$ cat config.mk
export PLATFORM = asap7
export DESIGN_NAME = alu_mc
export DESIGN_NICKNAME = d
export VERILOG_FILES = /design/src/rtl/alu_mc.sv
export SDC_FILE = /design/constraint.sdc
export NUM_CORES = 1
export LEC_CHECK = 0
export BUFFER_PORTS_ARGS = -buffer_cell BUFx2_ASAP7_75t_R
export CORE_ASPECT_RATIO = 1.5
export CORE_MARGIN = 2
export CORE_UTILIZATION = 45
export CORNER = WC
export DETAILED_ROUTE_END_ITERATION = 8
export GPL_TIMING_DRIVEN = 0
export HOLD_SLACK_MARGIN = 6.0
export PLACE_DENSITY_LB_ADDON = 0.1
export SLEW_MARGIN = 20
export SYNTH_ARGS = -nofsm -noshare
export SYNTH_HDL_FRONTEND = slang
export SYNTH_SLANG_ARGS = --single-unit
$ cat constraint.sdc
# times in ps, capacitances in fF
create_clock -name i_clk -period 1030 [get_ports i_clk]
set_input_delay 206 -clock i_clk [delete_from_list [all_inputs] [get_ports i_clk]]
set_output_delay 206 -clock i_clk [all_outputs]
set_load 0.5 [all_outputs]
$ cat src/rtl/alu_mc.sv
// Multi-cycle ALU with valid/ready handshakes on both sides and a registered result/zero flag.
// Define ALU_MULDIV_EN to build the iterative MUL/DIVU/REMU datapath (shift-add and restoring division).
module alu_mc #(
   parameter int WIDTH = 32,
   localparam int SHW = $clog2(WIDTH)
) (
   input  logic             i_clk,
   input  logic             i_rst_n,
   input  logic             i_valid,
   output logic             o_ready,
   input  logic [WIDTH-1:0] i_srcA,
   input  logic [WIDTH-1:0] i_srcB,
   input  logic [3:0]       i_alu_control,
   output logic             o_valid,
   input  logic             i_ready,
   output logic [WIDTH-1:0] o_ALU,
   output logic             o_zero,
   output logic             o_busy
);

   localparam logic [3:0] OP_ADD  = 4'b0000;
   localparam logic [3:0] OP_SUB  = 4'b0001;
   localparam logic [3:0] OP_AND  = 4'b0010;
   localparam logic [3:0] OP_OR   = 4'b0011;
   localparam logic [3:0] OP_XOR  = 4'b0100;
   localparam logic [3:0] OP_SLT  = 4'b0101;
   localparam logic [3:0] OP_SLTU = 4'b0110;
   localparam logic [3:0] OP_SLL  = 4'b0111;
   localparam logic [3:0] OP_SRL  = 4'b1000;
   localparam logic [3:0] OP_SRA  = 4'b1001;
`ifdef ALU_MULDIV_EN
   localparam logic [3:0] OP_MUL  = 4'b1010;
   localparam logic [3:0] OP_DIVU = 4'b1011;
   localparam logic [3:0] OP_REMU = 4'b1100;

   typedef enum logic [1:0] {IDLE, BUSY, DONE} state_e;
`else
   typedef enum logic {IDLE, DONE} state_e;
`endif

   state_e           state_q, state_d;
   logic [WIDTH-1:0] alu_q, alu_d;
   logic             accept;

   // Results that complete in the accept cycle; DIVU/REMU only land here with a zero divisor.
   function automatic logic [WIDTH-1:0] singleOp(input logic [3:0]       op,
                                                  input logic [WIDTH-1:0] a,
                                                  input logic [WIDTH-1:0] b);
      logic [SHW-1:0] sh;
      sh = b[SHW-1:0];
      singleOp = '0;
      case (op)
         OP_ADD:  singleOp = a + b;
         OP_SUB:  singleOp = a - b;
         OP_AND:  singleOp = a & b;
         OP_OR:   singleOp = a | b;
         OP_XOR:  singleOp = a ^ b;
         OP_SLT:  singleOp = WIDTH'($signed(a) < $signed(b));
         OP_SLTU: singleOp = WIDTH'(a < b);
         OP_SLL:  singleOp = a << sh;
         OP_SRL:  singleOp = a >> sh;
         OP_SRA:  singleOp = $unsigned($signed(a) >>> sh);
`ifdef ALU_MULDIV_EN
         OP_DIVU: singleOp = '1;
         OP_REMU: singleOp = a;
`endif
         default: singleOp = '0;
      endcase
   endfunction

   assign o_ready = (state_q == IDLE) || ((state_q == DONE) && i_ready);
   assign accept  = i_valid && o_ready;
   assign o_valid = (state_q == DONE);
   assign o_ALU   = alu_q;
   assign o_zero  = (alu_q == '0);

`ifdef ALU_MULDIV_EN
   logic [WIDTH-1:0] acc_q, acc_d;
   logic [WIDTH-1:0] opA_q, opA_d;
   logic [WIDTH-1:0] opB_q, opB_d;
   logic [SHW-1:0]   count_q, count_d;
   logic             isMul_q, isMul_d;
   logic             isRem_q, isRem_d;
   logic             startIter;
   logic [WIDTH-1:0] accStep, opAStep, opBStep;
   logic [WIDTH:0]   remShift;
   logic             remGeq;

   assign startIter = (i_alu_control == OP_MUL) ||
                      (((i_alu_control == OP_DIVU) || (i_alu_control == OP_REMU)) && (i_srcB != '0));
   assign o_busy    = (state_q == BUSY);

   // acc holds the product (MUL) or partial remainder (DIVU/REMU); opA shifts dividend bits out
   // while quotient bits shift in from the bottom.
   always_comb begin
      accStep  = acc_q;
      opAStep  = opA_q;
      opBStep  = opB_q;
      remShift = '0;
      remGeq   = 1'b0;
      if (isMul_q) begin
         accStep = opB_q[0] ? (acc_q + opA_q) : acc_q;
         opAStep = opA_q << 1;
         opBStep = opB_q >> 1;
      end else begin
         remShift = {acc_q, opA_q[WIDTH-1]};
         remGeq   = (remShift >= {1'b0, opB_q});
         accStep  = remGeq ? (remShift[WIDTH-1:0] - opB_q) : remShift[WIDTH-1:0];
         opAStep  = {opA_q[WIDTH-2:0], remGeq};
      end
   end

   // Next-state logic; a new request accepted from IDLE or DONE overrides the hold/retire paths.
   always_comb begin
      state_d = state_q;
      alu_d   = alu_q;
      acc_d   = acc_q;
      opA_d   = opA_q;
      opB_d   = opB_q;
      count_d = count_q;
      isMul_d = isMul_q;
      isRem_d = isRem_q;
      case (state_q)
         IDLE: ;
         BUSY: begin
            acc_d   = accStep;
            opA_d   = opAStep;
            opB_d   = opBStep;
            count_d = count_q + 1'b1;
            if (count_q == SHW'(WIDTH - 1)) begin
               alu_d   = (isMul_q || isRem_q) ? accStep : opAStep;
               state_d = DONE;
            end
         end
         DONE: begin
            if (i_ready && !i_valid) state_d = IDLE;
         end
         default: state_d = IDLE;
      endcase
      if (accept) begin
         if (startIter) begin
            acc_d   = '0;
            opA_d   = i_srcA;
            opB_d   = i_srcB;
            count_d = '0;
            isMul_d = (i_alu_control == OP_MUL);
            isRem_d = (i_alu_control == OP_REMU);
            state_d = BUSY;
         end else begin
            alu_d   = singleOp(i_alu_control, i_srcA, i_srcB);
            state_d = DONE;
         end
      end
   end

   always_ff @(posedge i_clk) begin
      if (!i_rst_n) begin
         acc_q   <= '0;
         opA_q   <= '0;
         opB_q   <= '0;
         count_q <= '0;
         isMul_q <= 1'b0;
         isRem_q <= 1'b0;
      end else begin
         acc_q   <= acc_d;
         opA_q   <= opA_d;
         opB_q   <= opB_d;
         count_q <= count_d;
         isMul_q <= isMul_d;
         isRem_q <= isRem_d;
      end
   end
`else
   assign o_busy = 1'b0;

   always_comb begin
      state_d = state_q;
      alu_d   = alu_q;
      if ((state_q == DONE) && i_ready && !i_valid) state_d = IDLE;
      if (accept) begin
         alu_d   = singleOp(i_alu_control, i_srcA, i_srcB);
         state_d = DONE;
      end
   end
`endif

   always_ff @(posedge i_clk) begin
      if (!i_rst_n) begin
         state_q <= IDLE;
         alu_q   <= '0;
      end else begin
         state_q <= state_d;
         alu_q   <= alu_d;
      end
   end

endmodule
After elaboration in Yosys (flattened, before gate mapping)
Index checks and enable logic that the tools add are counted.

Bits in registers: 33. Input bits: 72. Output and inout bits: 36. Word-level logic and storage cells: 33.

$add $sub $neg: 2. Magnitude comparators: 2. Equal/unequal tests: 9. Shifts and indexed selects: 3. Multiplexer cells: 3. Bitwise logic cells: 4. Reduce and logical (&&, ||, !) cells: 8.

Operator list (number): 32-bit one-hot mux with 10 select lines (1); 32-bit less-than comparator (2); 32-bit adder (1); 32-bit bitwise AND (1); 32-bit logical NOT (1); 32-bit bitwise OR (1); 32-bit by 5-bit left shift with 32-bit output (1); 32-bit by 5-bit right shift with 32-bit output (1); 32-bit by 5-bit >>> shifter with 32-bit output (1); 32-bit subtractor (1); 32-bit bitwise XOR (1); 4-bit by 3-bit == test with 1-bit output, second input constant (4); 4-bit by 2-bit == test with 1-bit output, second input constant (2); 4-bit == test, second input constant (2); 4-bit by 1-bit == test with 1-bit output, second input constant (1); 4-bit logical NOT (1); 1-bit logical AND (3); 1-bit two-way mux (2); 2-bit nonzero test (1); 1-bit logical NOT (1); 1-bit logical OR (1); 1-bit NOT (1).

Depth between registers and ports, before layout
Word-level depth: 4. Gate-level depth with buffers: 19. Mapped depth without buffers: 17.

Worst setup path before layout
Ideal clock, no wire load.

Path type: input-to-reg. Start: input i_srcA[21]. End: register alu_q[31] (netlist: o_ALU[31]). Library setup time: 8.5 ps. Arrival time: 946.7 ps. Required time: 1021.5 ps. Path slack: 74.9 ps. Cell stages on the path: 17. Path buffers: 2. Path through: BUFx2 XNOR2x2 AND2x2 AND3x1 AO211x2 OA31x2 OA21x2 AOI21x1 OA21x2 MAJx2 MAJx2 FAx1 AO21x1 OR5x1 AO221x1 OA211x2 BUFx2.

Longest elaborated chain between the ends: 2. Elaborated cells between the ends (all ways): 6. Classes of those cells: add/sub: 2; shift: 3; mux: 1.

RTL lines: from (decl) (line 11) `input logic [WIDTH-1:0] i_srcA,`; 32-bit subtractor, or another cell as far along (line 54) `OP_SUB: singleOp = a - b;`; 32-bit one-hot mux with 10 select lines * (line 52) `case (op)`; to (signal assigned) (line 193) `alu_q <= alu_d;`; to (decl) (line 42) `logic [WIDTH-1:0] alu_q, alu_d;`.

Mark *: on every way between the ends. The rest lies on a longest branch, timed or not. A chain may end at the register's enable or synchronous reset.

Worst setup path in the final report
Start: input i_srcB[1]. End: register alu_q[31] (netlist: o_ALU[31]).

Longest elaborated chain between the ends: 2. Elaborated cells between the ends (all ways): 6. Classes of those cells: add/sub: 2; shift: 3; mux: 1.

RTL lines: from (decl) (line 12) `input logic [WIDTH-1:0] i_srcB,`; 32-bit subtractor, or another cell as far along (line 54); 32-bit one-hot mux with 10 select lines * (line 52).

Marks and branches as above.

==> flow_metrics.env <==
export IMPL_peakVddDrop_v=0.00116
export IMPL_die_area_sq_um=533
export IMPL_reg2regPathDepth=10
export IMPL_hold_viol=0
export IMPL_grt_use_total=0.138
export IMPL_min_period_ps=983
export IMPL_tritoncts="built"
export IMPL_ant_nets=0
export IMPL_postCtsSetupBuffers=0
export IMPL_cp_required_ps=1093
export IMPL_synth_nets=1642
export IMPL_ios=108
export IMPL_start_kind="input pin"
export IMPL_p_per_area_mw_per_mm2=1340
export IMPL_fp_dieH_microns=27.3
export IMPL_n_fill_cell=2225
export IMPL_hpwl_microns=5590
export IMPL_cts_max_path_buffers=2
export IMPL_holdPathStages=1
export IMPL_fin_nets=1739
export IMPL_clkSinkCount=33
export IMPL_relSlewSlack=0.435
export IMPL_timing_rr_end="o_ALU[28]"
export IMPL_crit_type="input pin to flip-flop"
export IMPL_num_rows=85
export IMPL_critPathArrivalTime_ps=1046
export IMPL_synth_area_sq_um=163
export IMPL_start_util=0.459
export IMPL_synth_ff_type="DFFHQNx1"
export IMPL_ys_seq_area_frac=0.0591
export IMPL_min_path_type="flip-flop to flip-flop"
export IMPL_async_flop_share=0
export IMPL_max_freq_mhz=1020
export IMPL_rrSetupSlack_ps=487
export IMPL_drt_initial_drc_count=435
export IMPL_h_tree_depth=2
export IMPL_period_share=0.954
export IMPL_tightest_slew_ps=181
export IMPL_max_stage_delay_ps=71
export IMPL_place_gp_congestion=0.735
export IMPL_ctsRootBufferMaster="BUFx8"
export IMPL_synth_area_per_cell_sq_um=0.104
export IMPL_r2r_start="o_valid"
export IMPL_cap_violations=0
export IMPL_mostFrequentLayoutCells="221 x BUFx2, 202 x AO21x1, 134 x AND2x2"
export IMPL_post_cts_resized=0
export IMPL_power_leakage_nw=1980
export IMPL_worstPathCellList="BUFx2 -> INVx1 -> OA31x2 -> OA31x2 -> OR2x2 -> AO32x1 -> OA21x2 -> AOI21x1 -> OA21x2 -> MAJx2 -> MAJx2 -> FAx1 -> AO21x1 -> OR5x1 -> AO221x1 -> OA211x2 -> BUFx2"
export IMPL_end_kind="flip-flop"
export IMPL_post_place_ws_ps=-22.9
export IMPL_slew_viol_final=0
export IMPL_fin_ws_ps=47.0
export IMPL_num_vias=16700
export IMPL_setup_viol=0
export IMPL_drc=0
export IMPL_drive_gt1_frac=0.488
export IMPL_rsz0062_at_grt="no"
export IMPL_final_common_cell="BUFx2"
export IMPL_grt_pass1_wl_microns=8970
export IMPL_wirelength_microns=6530
export IMPL_overflow=0
export IMPL_status="complete, no violations"
export IMPL_cts_hold_buf=0
export IMPL_core_area_sq_um=354
export IMPL_synth_seq_cells=33
export IMPL_hold_slack_ps=92.8
export IMPL_grt_max_degree=11
export IMPL_fin_skew_ps=2.94
export IMPL_yosysUniqueCellTypes=47
export IMPL_port_buffers=90
export IMPL_clock_latency_ps=67
export IMPL_fp_dieW_microns=19.5
export IMPL_hold_end="o_ALU[22]"
export IMPL_syn_to_final_growth_pct=7.91
export IMPL_path_clk_slew_ps=20
export IMPL_numCtsBuffers=5
export IMPL_vias_per_cell=9.10
export IMPL_grt_pass1_vias=14300
export IMPL_yosys_warnings=1
export IMPL_cp_slowest_cell="OR5x1"
export IMPL_holdCritStartpoint="o_ALU[22]"
export IMPL_synthCells=1567
export IMPL_wl_per_cell_microns=3.56
export IMPL_worstPathMaxFanout=7
export IMPL_diodes=0
export IMPL_firstDrtPassIters=4
==> cell type report <==
class	count	area, sq um	area share
multi-input cells	1255	136	0.774
plain buffers	153	11.7	0.0666
flip-flops and latches	33	9.62	0.0548
repair buffers	90	6.56	0.0374
inverters	125	5.48	0.0312
well taps	170	4.96	0.0282
clock buffers	8	1.36	0.00772
tie cells	1	0.0437	0.000249
==> per-stage QoR <==
stage	instance area [sq um]	instances	total power (W)	util	setup TNS, ps
after floorplan	163	1567	0.000170	-	0
after global placement	174	1827	0.000202	0.492	-30.3
after detailed placement	174	1827	0.000202	0.492	-42.3
after CTS	176	1835	0.000233	0.495	0
after global routing	176	1835	0.000240	0.495	0
final	176	1835	0.000235	0.495	0
==> flip-flops by register name (all words and copies together), names as in the netlist <==
name,flops
o_ALU,32
o_valid,1
==> worst max path at each step <==
stage | start | to | slack [ps] | depth (start not counted)
floorplan | i_srcA[21] | o_ALU[31] | 75 | 17
global placement | i_srcB[1] | o_ALU[31] | -16 | 17
detailed placement | i_srcB[1] | o_ALU[31] | -23 | 17
CTS | i_srcB[1] | o_ALU[31] | 47 | 17
global route | i_srcB[1] | o_ALU[31] | 29 | 17
finish | i_srcB[1] | o_ALU[31] | 47 | 17
==> metal layers <==
metal	GRT usage	routed length, microns
M7	0.00422	21
M6	0.000115	4
M5	0.0627	476
M4	0.0222	628
M3	0.318	3410
M2	0.258	1980
==> worst max-delay path: cells and delay by family <==
family                   cells  cell delay [ps]
buffers and inverters        3              136
AO/OA/AOI/OAI                9              440
AND/OR/NAND/NOR              2              108
adder cells (fa/ha/maj)      3              151
==> cells in the mapped netlist (all sizes together), types with 36 or more instances <==
| cell type | n | area [sq um] |
|---|---|---|
| AO21 | 203 | 17.8 |
| BUF | 153 | 11.7 |
| AND2 | 135 | 11.9 |
| INV | 125 | 5.48 |
| OA21 | 125 | 12.8 |
| OA211 | 101 | 11.8 |
| NAND2 | 80 | 7.00 |
| OR3 | 68 | 5.95 |
| NOR2 | 67 | 5.86 |
| MAJ | 66 | 8.66 |
| AO221 | 50 | 7.29 |
| XNOR2 | 45 | 7.29 |
| OR2 | 40 | 3.50 |
| AND3 | 38 | 3.32 |
| AOI21 | 36 | 4.20 |
==> cells by family after synthesis <==
kind of cell | share of synthesized area
fa+ha+maj | 0.0570
buf+inv | 0.106
simple gates | 0.266
xor+xnor | 0.0616
other cells | 0.000269
compound gates | 0.451
flops | 0.0591
==> power breakdown <==
part	switching, W	internal (W)	total [W]
Clock	0.0000106	0.0000199	0.0000306
Combinational	0.0000877	0.0000797	0.000169
Sequential	0.00000167	0.0000334	0.0000352
Total	0.000100	0.000133	0.000235
No activity file was read; power rests on OpenSTA's default activity.
